`config.mk`:
```
export PLATFORM = ihp-sg13g2
export DESIGN_NAME = pwm_gen
export DESIGN_NICKNAME = d
export VERILOG_FILES = /design/src/rtl/pwm_gen.sv
export SDC_FILE = /design/constraint.sdc
export NUM_CORES = 1
export LEC_CHECK = 0
export ABC_AREA = 1
export BUFFER_PORTS_ARGS = -buffer_cell sg13g2_buf_4
export CAP_MARGIN = 30
export CORE_MARGIN = 22
export CORE_UTILIZATION = 25
export DETAILED_ROUTE_END_ITERATION = 6
export SLEW_MARGIN = 20
export SYNTH_ARGS = -nofsm -noshare
export SYNTH_HDL_FRONTEND = slang
export SYNTH_SLANG_ARGS = --single-unit
```
`constraint.sdc`:
```
create_clock -name clk -period 2.05 [get_ports clk]
set_clock_uncertainty 0.2 [all_clocks]
set_input_delay 0.1025 -clock clk [delete_from_list [all_inputs] [get_ports clk]]
set_output_delay 0.1025 -clock clk [all_outputs]
set_load 0.03 [all_outputs]
```
`src/rtl/pwm_gen.sv`:
```
// PWM generator paced by a synchronized divided-clock tick; period/duty are
// shadowed and only reloaded at a period wrap so the waveform never glitches.
module pwm_gen #(
   parameter int WIDTH = 8
) (
   input  logic             clk,
   input  logic             rst_n,
   input  logic             div_in,
   input  logic             en,
   input  logic [WIDTH-1:0] period,
   input  logic [WIDTH-1:0] duty,
   output logic             pwm_out,
   output logic             period_done
);

   typedef enum logic {IDLE, RUN} state_t;

   logic             s1_q, s2_q, s3_q;
   logic             s1_d, s2_d, s3_d;
   state_t           state_q, state_d;
   logic [WIDTH-1:0] cnt_q, cnt_d;
   logic [WIDTH-1:0] period_r_q, period_r_d;
   logic [WIDTH-1:0] duty_r_q, duty_r_d;
   logic             pwm_q, pwm_d;
   logic             done_q, done_d;
   logic             tick;

   // s3 is a delayed copy of the synchronized level, used only for edge detection
   assign tick = s2_q & ~s3_q;

   always_comb begin
      s1_d       = div_in;
      s2_d       = s1_q;
      s3_d       = s2_q;
      state_d    = state_q;
      cnt_d      = cnt_q;
      period_r_d = period_r_q;
      duty_r_d   = duty_r_q;
      done_d     = 1'b0;

      case (state_q)
         IDLE: begin
            cnt_d = '0;
            if (en && tick) begin
               state_d    = RUN;
               period_r_d = period;
               duty_r_d   = duty;
            end
         end
         RUN: begin
            // Disable wins over a coincident wrap, so no period_done on shutdown
            if (!en) begin
               state_d = IDLE;
               cnt_d   = '0;
            end else if (tick) begin
               if (cnt_q == period_r_q) begin
                  cnt_d      = '0;
                  period_r_d = period;
                  duty_r_d   = duty;
                  done_d     = 1'b1;
               end else begin
                  cnt_d = cnt_q + WIDTH'(1);
               end
            end
         end
         default: begin
            state_d = IDLE;
            cnt_d   = '0;
         end
      endcase

      // Compare against next-state values so pwm_out lines up with cnt
      pwm_d = (state_d == RUN) && (cnt_d < duty_r_d);
   end

   always_ff @(posedge clk or negedge rst_n) begin
      if (!rst_n) begin
         s1_q       <= 1'b0;
         s2_q       <= 1'b0;
         s3_q       <= 1'b0;
         state_q    <= IDLE;
         cnt_q      <= '0;
         period_r_q <= '0;
         duty_r_q   <= '0;
         pwm_q      <= 1'b0;
         done_q     <= 1'b0;
      end else begin
         s1_q       <= s1_d;
         s2_q       <= s2_d;
         s3_q       <= s3_d;
         state_q    <= state_d;
         cnt_q      <= cnt_d;
         period_r_q <= period_r_d;
         duty_r_q   <= duty_r_d;
         pwm_q      <= pwm_d;
         done_q     <= done_d;
      end
   end

   assign pwm_out     = pwm_q;
   assign period_done = done_q;

endmodule
```
## Yosys cells after proc, flatten, opt, wreduce, memory -nomap -nowiden

Cells that the tools add are included.

- Bits in registers: 30
- Input bits: 20
- Output and inout port bits: 2
- Logic and storage cells: 43

- $add $sub $neg: 1
- $lt $le $gt $ge: 1
- Eq/ne operators: 5
- Muxes and demuxes: 21
- Bitwise operators: 3
- Reduce and logical (&&, ||, !) cells: 3

Operator list:

| cell | count |
|---|---|
| $mux 8 | 11 |
| $pmux 8 s2 | 3 |
| $add 8x1->8 const B | 1 |
| $eq 8x8->1 | 1 |
| $lt 8x8->1 | 1 |
| $mux 1 | 6 |
| $ne 2x1->1 const B | 2 |
| $ne 2x2->1 const B | 2 |
| $reduce_and 4->1 | 1 |
| $logic_and 1x1->1 | 2 |
| $not 1->1 | 2 |
| $pmux 1 s2 | 1 |
| $and 1x1->1 | 1 |

## Longest topological paths before layout

Gate-level depths: netlist of run 1.

- Depth after elaboration: 7
- Gate-level depth with buffers: 17
- Depth with buffers taken out: 16

## Least setup slack after synthesis of run 1

Ideal clock, no wire load.

- Path kind: register to register
- Start: register cnt_q[2]
- End: register pwm_q (netlist: pwm_out)
- Setup time: 123 ps
- Arrival time: 1142 ps
- Required time: 1727 ps
- Setup slack: 585 ps
- Cell stages (with the launch flop): 16
- Clock period less this slack: 1465 ps
- Cells stage by stage: dfrbpq_1 -> xnor2_1 -> nand2_1 -> nor2_2 -> nand2_2 -> nand2_2 -> nand2_2 -> buf_4 -> o21ai_1 -> nor2_1 -> nor2_1 -> nand2_1 -> nand2_1 -> nand2_1 -> nand2_2 -> a21oi_2

- Word-level cells in the longest chain between the ends: 7
- Elaborated cells on any way between the ends: 12

Ends and longest elaborated chain:

| item | line | RTL |
|---|---|---|
| start: declaration | 21 | `logic [WIDTH-1:0] cnt_q, cnt_d;` |
| start signal: assignment | 92 | `cnt_q <= cnt_d;` |
| $add 8x1->8 / $eq 8x8->1 (equally long branches) | 62, 56 |  |
| $mux 8 | 56 | `if (cnt_q == period_r_q) begin` |
| $mux 8 | 55 | `end else if (tick) begin` |
| $mux 8 | 52 | `if (!en) begin` |
| $pmux 8 s2 | 41 | `case (state_q)` |
| $lt 8x8->1 (*) | 73 | `pwm_d = (state_d == RUN) && (cnt_d < duty_r_d);` |
| $logic_and 1x1->1 (*) | 73 |  |
| via pwm_d | 24 | `logic pwm_q, pwm_d;` |
| end signal: assignment | 95 | `pwm_q <= pwm_d;` |
| end: declaration | 24 |  |

Mark *: on every way through the listed nets, which the timed path passes. The rest lies on a longest branch.
A chain may end at the register's enable or synchronous reset.

## Worst setup path after layout of run 1

- Start: register cnt_q[2]
- End: register pwm_q (netlist: pwm_out)

- Word-level cells in the longest chain between the ends: 7
- Elaborated cells on any way between the ends: 12

Ends and longest elaborated chain:

| item | line | RTL |
|---|---|---|
| $eq 8x8->1 | 56 |  |
| $mux 8 | 56 |  |
| $mux 8 | 55 |  |
| $mux 8 | 52 |  |
| $pmux 8 s2 | 41 |  |
| via duty_r_d[5] | 23 | `logic [WIDTH-1:0] duty_r_q, duty_r_d;` |
| $lt 8x8->1 | 73 |  |
| $logic_and 1x1->1 | 73 |  |
| via pwm_d | 24 |  |

The timed path passes the listed nets, and every way through them passes these cells.

==> impl_metrics.json, run 1 <==
{
  "outcome": "completed",
  "vdd_ir_drop_max_mv": 3.21,
  "fillers": 671,
  "setup_ws_ps": 403,
  "metal2_usage_pct": 7.40,
  "postCtsSetupRepairBufs": 0,
  "use_metal3_pct": 5.05,
  "insertion_delay_ps": 220,
  "diodes": 0,
  "synth_area_um2": 2610,
  "gp_congestion": 0.474,
  "slew_viol_final": 0,
  "final_antenna_net_count": 0,
  "synth-seq-cells": 30,
  "cp.arrival_ps": 1540,
  "r2r_slack_ps": 400,
  "synth.yosys.seq_area_share_pct": 56.3,
  "netlist_instances": 145,
  "io_pins": 22,
  "max_freq_mhz": 607,
  "grtUsagemetal4_pct": 0,
  "clockBufferDepth": 2,
  "grtUsageTotal_pct": 3.04,
  "r2r_end": "pwm_out",
  "synth_cell_type_count": 25,
  "drt-wirelength-per-cell_um": 21.2,
  "die_y_um": 146,
  "start_util_pct": 26.1,
  "slew_headroom_pct": 90.8,
  "worstPathRequired_ps": 1950,
  "r2r-start": "cnt_q[2]",
  "hold_viol_final": 0,
  "die_w_um": 146,
  "drc": 0,
  "layout-drive-gt1-share_pct": 24.4,
  "grt_start_max_net_pins": 9,
  "rsz0062_at_grt": "no",
  "clockPowerShare_pct": 21.7,
  "dr.pass1.iters": 4,
  "antenna_found_initial": 0,
  "p_comb_share_pct": 12.5,
  "viasPerCell": 5.08,
  "port_buffers": 21,
  "dp_cells": 170,
  "critPathLaunch": "cnt_q[2]",
  "hold_depth": 0,
  "area_growth_pct": 30.2,
  "syn-num-nets": 165,
  "p_int_uw": 1150,
  "fin_crit_ps": 1650,
  "start_kind": "register",
  "finalCritPeriodShare_pct": 80.3,
  "wl_metal3_mm": 1.90,
  "tns_ps": 0,
  "cts_buffers": 9,
  "worst_pin_slew_ps": 232,
  "drv_cap": 0,
  "seqPwrFrac_pct": 65.8,
  "fin_nets": 221,
  "postCtsResizedCells": 0,
  "hp-start": "s2_q",
  "grt_pass1_vias": 1138,
  "vias": 1022,
  "row_count": 26,
  "total_power_uw": 1370,
  "wirelength_mm": 4.27,
  "drt-initial-drc-count": 47,
  "core_area_um2": 10000,
  "worstSetupPathType": "register to register",
  "p_leak_uw": 0.429,
  "cts_tree": "built",
  "final_cell_count_no_fill": 201,
  "r2r_cells": 13,
  "syn_avg_cell_area_um2": 18.0,
  "report.final.setup_viol": 0,
  "overflow": 0,
  "cts_max_level": 3,
  "tap_cells": 0,
  "fanout_violations": 0,
  "switching_share_pct": 16.5,
  "dp_slack_ps": 388,
  "wl_metal2_mm": 2.37,
  "hold_class": "register to register",
  "cts.sinks": 30,
  "p_switching_uw": 227,
  "synth_warnings": 1,
  "root_buffer": "buf_4",
  "clk_pin_slew_ps": 40,
  "crit_path_max_fanout": 8,
  "top_usage_layer": "Metal2",
  "wl_metal4_um": 0,
  "p_per_area_nw_per_um2": 404,
  "cp-end-kind": "register",
  "holdPathEnd": "s3_q",
  "dp_hpwl_mm": 3.37,
  "grt_pass1_wl_mm": 6.90,
  "dieArea_um2": 21400
}
-- per-layer routing --
metal   vias up  share of wire, %
Metal5        -                 0
Metal4        0                 0
Metal3        0                45
Metal2      427                55
Metal1      595                 -
-- power by group through the flow --
stage	Clock (µW)	Combinational, µW	Sequential [µW]
finish	298	171	905
detailed placement	0	151	912
CTS	307	175	906
floorplan	0	102	909
global placement	0	148	914
global route	330	192	909
-- area by class of cell --
type                       instances  area [µm²]  share of cell area (%)
clock buffer                       9         131                    3.84
inverter                          17        99.8                    2.94
sequential                        30        1470                    43.2
clock inverter                     2        10.9                   0.320
timing repair buffer              47         675                    19.9
multi-input combinational         96        1010                    29.8
-- cell usage in the layout, fill, tap and decap left out --
| master | count |
|---|---|
| a22oi_1 | 3 |
| nor2b_1 | 3 |
| nand2b_2 | 1 |
| nand2b_1 | 5 |
| inv_1 | 17 |
| and2_1 | 1 |
| inv_2 | 1 |
| buf_4 | 30 |
| and2_2 | 1 |
| dlygate4sd3_1 | 20 |
| nor2_2 | 4 |
| inv_4 | 1 |
| xor2_1 | 2 |
| buf_1 | 6 |
| o21ai_1 | 5 |
| nand3b_1 | 1 |
| dfrbpq_1 | 30 |
| nand2_1 | 17 |
| nor3_1 | 2 |
| nor2_1 | 11 |
| a21oi_1 | 3 |
| nand3_1 | 8 |
| mux2_1 | 9 |
| a21oi_2 | 1 |
| nand2_2 | 8 |
| xnor2_1 | 9 |
| nor2b_2 | 2 |
-- state kept, by name, indices dropped and copies added (netlist names) --
signal / cells
cnt_q: 8
duty_r_q: 8
period_r_q: 8
period_done: 1
pwm_out: 1
s1_q: 1
s2_q: 1
s3_q: 1
state_q: 1
-- through the flow --
step                hold slack (ps)  util (%)  instance area, µm²
global route                   43.4      34.0                3400
global placement              -15.7      29.3                2930
CTS                            36.2      34.0                3400
finish                         34.7      34.0                3400
detailed placement            -10.9      29.3                2930
floorplan                     -65.3         -                2610
-- worst max-delay path by stage --
stage / to / slack [ps] / cells past startpoint
2_1_floorplan: pwm_out / 580 / 15
3_3_place_gp: pwm_out / 420 / 15
3_5_place_dp: pwm_out / 390 / 15
4_1_cts: pwm_out / 380 / 15
5_1_grt: pwm_out / 200 / 15
6_report: pwm_out / 400 / 13
-- cell families (layout without fill, tap and decap cells) --
| logic type | Yosys count | in the layout | synth area share [%] |
|---|---|---|---|
| multiplexers | 9 | 9 | 6.25 |
| XOR/XNOR | 11 | 11 | 6.12 |
| flip-flops | 30 | 30 | 56.3 |
| AO/OA/AOI/OAI | 12 | 12 | 4.58 |
| AND/OR/NAND/NOR | 64 | 64 | 21.8 |
| buffers and inverters | 19 | 75 | 4.93 |
-- synthesized netlist by cell type (all sizes together) --
cell,number,area share (%)
a21oi,4,1.6
a22oi,3,1.2
and2,2,0.76
buf,2,1.1
dfrbpq,30,56
inv,17,3.8
mux2,9,6.3
nand2,25,8.1
nand2b,6,2.3
nand3,8,2.8
nand3b,1,0.49
nor2,15,4.7
nor2b,5,2.0
nor3,2,0.69
o21ai,5,1.7
xnor2,9,5.0
xor2,2,1.1
-- worst max-delay path: stages (launching register included) --
cell and delay (ps):
dfrbpq_1 240, xnor2_1 120, nand2_1 80, nor2_2 80, nand2_2 60, nand2_2 50, nand2_2 110, buf_1 150
nand2b_1 50, nor2b_1 130, inv_1 50, a22oi_1 100, nand2_2 80, a21oi_2 50
-- what timing repair did --
action	4_1_cts	5_1_grt
endpoints found under the hold margin	24	0
hold buffers	20	0
endpoints found under the setup margin	0	0
Power figures use the tool's default switching activity.
==> run 2: changes to the inputs <==
==> constraint.sdc (replaced) <==
create_clock -name clk -period 1.7 [get_ports clk]
set_clock_uncertainty 0.2 [all_clocks]
set_input_delay 0.085 -clock clk [delete_from_list [all_inputs] [get_ports clk]]
set_output_delay 0.085 -clock clk [all_outputs]
set_load 0.03 [all_outputs]
==> impl_metrics.json, run 2 (synthesis gave the netlist of run 1 again) <==
{
  "r2r_slack_ps": 110,
  "dieArea_um2": 21400,
  "dr.pass1.iters": 4,
  "grtUsageTotal_pct": 3.06,
  "wl_metal3_mm": 2.12,
  "hp-start": "s2_q",
  "row_count": 26,
  "antenna_found_initial": 0,
  "grt_start_max_net_pins": 9,
  "r2r-start": "s2_q",
  "dpl_cell_area_um2": 2940,
  "p_leak_uw": 0.426,
  "worstPathRequired_ps": 1600,
  "slew_headroom_pct": 90.8,
  "tap_cells": 0,
  "io_pins": 22,
  "hold_depth": 0,
  "dp_hpwl_mm": 3.26,
  "die_y_um": 146,
  "max_freq_mhz": 628,
  "root_buffer": "buf_4",
  "diodes": 0,
  "grt_pass1_wl_mm": 6.93,
  "worstSetupPathType": "register to register",
  "wirelength_mm": 4.37,
  "holdPathEnd": "s3_q",
  "viasPerCell": 5.03,
  "final_util_pct": 35.6,
  "wl_metal4_um": 20,
  "fillers": 637,
  "outcome": "completed",
  "core_area_um2": 10000,
  "fin_nets": 237,
  "cts_tree": "built",
  "start_kind": "register",
  "wl_metal2_mm": 2.24,
  "grt_pass1_vias": 1200,
  "r2r_end": "pwm_out",
  "hold_viol_final": 0,
  "cp.arrival_ps": 1490,
  "report.final.setup_viol": 0,
  "layout_common_cells": "30 x buf_4, 21 x dfrbpq_1, 21 x buf_1, 20 x dlygate4sd3_1, 17 x inv_1",
  "cts.sinks": 30,
  "drc": 0,
  "cts_buffers": 9,
  "hold_class": "register to register",
  "finalCritPeriodShare_pct": 93.6,
  "drt-wirelength-per-cell_um": 20.2,
  "worst_pin_slew_ps": 230,
  "finish.instance_area_um2": 3560,
  "largest_registers": "cnt_q (8), duty_r_q (8), period_r_q (8)",
  "start_util_pct": 26.1,
  "vdd_ir_drop_max_mv": 4.61,
  "die_w_um": 146,
  "vias": 1091,
  "port_buffers": 21,
  "r2r_cells": 14,
  "critPathLaunch": "s2_q",
  "area_growth_pct": 36.3,
  "clk_pin_slew_ps": 40,
  "drv_cap": 0,
  "fanout_violations": 0,
  "clockBufferDepth": 2,
  "p_per_area_nw_per_um2": 474,
  "drt-initial-drc-count": 33,
  "insertion_delay_ps": 220,
  "layout-drive-gt1-share_pct": 28.6,
  "slew_viol_final": 0,
  "crit_path_max_fanout": 4,
  "gp_congestion": 0.478,
  "hold-worst-slack_ps": 29.2,
  "cts_max_level": 3,
  "cp-end-kind": "register",
  "final_antenna_net_count": 0,
  "layout_commonest_cell": "buf_4",
  "fin_crit_ps": 1590,
  "overflow": 0
}
==> run 2: cell count changes in the layout (fill, tap and decap cells not counted) <==
| cell | previous run | this run |
|---|---|---|
| dfrbpq_2 | 0 | 9 |
| nand2_2 | 8 | 11 |
| dfrbpq_1 | 30 | 21 |
| buf_8 | 0 | 1 |
| nand2_1 | 17 | 14 |
| buf_1 | 6 | 21 |
==> run 2: metrics by stage <==
| step | setup TNS (ps) | cells | power (µW) | setup WS, ps |
|---|---|---|---|---|
| after CTS | 0 | 203 | 1680 | 31.3 |
| after global placement | 0 | 172 | 1280 | 89.8 |
| final | 0 | 217 | 1680 | 109 |
| after detailed placement | 0 | 172 | 1280 | 28.9 |
| after floorplan | 0 | 145 | 1220 | 235 |
| after global routing | -32.5 | 217 | 1760 | -32.5 |
==> run 2: worst max-delay path, cell delays in order, from the launching register on <==
cell	delay (ps)
dfrbpq_2	200
inv_4	30
nor2_2	90
nand2_2	80
nor2b_2	90
nand2_2	60
nor2b_2	70
and2_2	130
nand2_2	70
nor2_2	70
inv_2	40
nand2b_2	30
nand3_1	120
a22oi_1	130
a21oi_2	70
==> run 2: repair_timing <==
action,in CTS,in global routing
hold buffers,20,0
endpoints found under the setup margin,0,1
setup buffers,0,14
resized for setup,0,15
endpoints found under the hold margin,28,0
==> run 2: cell type report <==
cell class                      instances  area, µm²  area share [%]
Clock buffer                            9        131            3.67
Clock inverter                          2       10.9           0.306
Inverter                               17       99.8            2.80
Multi-Input combinational cell         96       1020            28.8
Sequential cell                        30       1490            41.8
Timing Repair Buffer                   63        807            22.7
==> run 2: how the worst max path moves through the flow <==
stage	to	slack (ps)	cells past startpoint
2_1_floorplan	pwm_out	230	15
3_3_place_gp	pwm_out	90	13
3_5_place_dp	pwm_out	30	14
4_1_cts	pwm_out	30	13
5_1_grt	pwm_out	-30	14
6_report	pwm_out	110	14
==> run 2: where the power goes <==
group / switching (µW) / internal, µW / total, µW
combinational: 93.8 / 131 / 225
clock: 169 / 197 / 365
sequential: 26.6 / 1070 / 1090
total: 289 / 1400 / 1680
==> run 2: per-layer routing <==
metal	vias up	GRT usage, %	part of all wire, %
Metal1	630	-	-
Metal2	458	7.09	51
Metal3	3	5.33	48
Metal4	0	0	0.46
Metal5	-	0	0
==> run 3: changes to the inputs <==
--- a/config.mk
+++ b/config.mk
@@ -8,6 +8,7 @@
 export ABC_AREA = 1
 export BUFFER_PORTS_ARGS = -buffer_cell sg13g2_buf_4
 export CAP_MARGIN = 30
+export CORE_ASPECT_RATIO = 1.25
 export CORE_MARGIN = 22
 export CORE_UTILIZATION = 25
 export DETAILED_ROUTE_END_ITERATION = 6
==> impl_metrics.json, run 3 (synthesis gave the netlist of run 1 again) <==
{
  "outcome": "completed",
  "cp-end-kind": "register",
  "drv_cap": 0,
  "grt_start_max_net_pins": 9,
  "cts.sinks": 30,
  "regArea_um2": 1480,
  "fanout_violations": 0,
  "dr.pass1.iters": 4,
  "hold-worst-slack_ps": 33.3,
  "report.final.setup_viol": 0,
  "slowest_stage": "dfrbpq_2",
  "max_stage_delay_ps": 210,
  "port_buffers": 21,
  "die_w_um": 135,
  "wl_metal4_um": 89,
  "critical_path_depth": 15,
  "p_leak_uw": 0.447,
  "worstSetupPathType": "register to register",
  "p_per_area_nw_per_um2": 476,
  "crit_chain": "xnor2_1 -> nand2_1 -> nor2_2 -> nand2_2 -> nand2_2 -> nand2_2 -> buf_1 -> o21ai_1 -> nor2_1 -> nor2_1 -> nand2_1 -> nand2_1 -> nand2_1 -> nand2_2 -> a21oi_2",
  "worst-path-buf-inv": 1,
  "cp.arrival_ps": 1510,
  "total_power_uw": 1680,
  "wl_metal2_mm": 2.56,
  "io_pins": 22,
  "wl_metal3_mm": 1.78,
  "fillers": 683,
  "cp_top_family": "simple AND/OR/NAND/NOR gates",
  "crit_path_max_fanout": 5,
  "dp_hpwl_mm": 3.34,
  "largest_registers": "cnt_q (8), duty_r_q (8), period_r_q (8)",
  "slew_viol_final": 0,
  "start_util_pct": 25.2,
  "diodes": 0,
  "vdd_ir_drop_max_mv": 5.48,
  "r2r_cells": 15,
  "max_freq_mhz": 623,
  "overflow": 0,
  "fin_nets": 232,
  "worstPathRequired_ps": 1600,
  "drt-initial-drc-count": 31,
  "grt_pass1_vias": 1064,
  "layout_common_cells": "31 x buf_4, 24 x dfrbpq_1, 20 x dlygate4sd3_1, 17 x inv_1, 16 x nand2_1",
  "insertion_delay_ps": 220,
  "cts_max_level": 3,
  "multi_input_area_um2": 1020,
  "root_buffer": "buf_4",
  "area_growth_pct": 34.9,
  "worst_pin_slew_ps": 229,
  "drt-wirelength-per-cell_um": 20.9,
  "hold_depth": 0,
  "row_count": 30,
  "die_y_um": 158,
  "grt_pass1_wl_mm": 6.40,
  "slew_headroom_pct": 90.9,
  "finalCritPeriodShare_pct": 94.4,
  "start_kind": "register",
  "cts_tree": "built",
  "layout_commonest_cell": "buf_4",
  "hold_class": "register to register",
  "antenna_found_initial": 0,
  "grtUsageTotal_pct": 2.92,
  "final_antenna_net_count": 0,
  "wirelength_mm": 4.43,
  "layout-drive-gt1-share_pct": 28.3,
  "hold_viol_final": 0,
  "tap_cells": 0,
  "fin_crit_ps": 1610,
  "gp_congestion": 0.472,
  "dieArea_um2": 21400,
  "drc": 0,
  "viasPerCell": 5.21,
  "final_util_pct": 34.1,
  "clk_pin_slew_ps": 40,
  "core_area_um2": 10300,
  "cts_buffers": 9,
  "clockBufferDepth": 2,
  "vias": 1105
}
## run 3: cell count changes in the layout (fill, tap and decap cells not counted)
cell,previous run,this run
dfrbpq_2,9,6
nand2_2,11,9
buf_2,0,1
buf_1,21,14
nand2_1,14,16
nor2_2,4,5
buf_4,30,31
nor2_1,11,10
dfrbpq_1,21,24
## run 3: per-layer routing
metal | part of all wire [%] | global-route usage [%]
Metal5 | 0 | 0
Metal4 | 2.0 | 0
Metal3 | 40 | 4.34
Metal2 | 58 | 7.82
## run 3: worst paths after layout
kind                          start           to  slack, ps
max                        cnt_q[0]      pwm_out         90
min reg2reg                    s2_q         s3_q         30
min in group asynchronous     rst_n  duty_r_q[5]        240
max reg2reg                cnt_q[0]      pwm_out         90
max in group asynchronous     rst_n  period_done        640
min                            s2_q         s3_q         30
## run 3: report_power, final
group | switching (µW) | internal, µW
clock network | 162 | 196
registers | 27.9 | 1070
logic | 91.7 | 130
total | 282 | 1390
## run 3: metrics by stage
stage               setup slack (ps)  cell area [µm²]  cells  TNS [ps]
CTS                             23.3             3420    203         0
global placement                64.1             2950    172         0
global route                   -22.2             3520    212     -22.2
floorplan                        235             2610    145         0
detailed placement              45.0             2950    172         0
finish                          95.0             3520    212         0
## run 3: final cells by class
| cell class | instances | area share, % |
|---|---|---|
| Multi-Input combinational cell | 96 | 29.0 |
| Timing Repair Buffer | 58 | 22.2 |
| Sequential cell | 30 | 42.0 |
| Clock buffer | 9 | 3.71 |
| Clock inverter | 2 | 0.309 |
| Inverter | 17 | 2.83 |
## run 3: what timing repair did
item,in CTS,in global routing
hold endpoints to repair,34,0
endpoints found under the setup margin,0,1
hold buffers,20,0
gates resized for setup,0,11
setup buffers,0,9
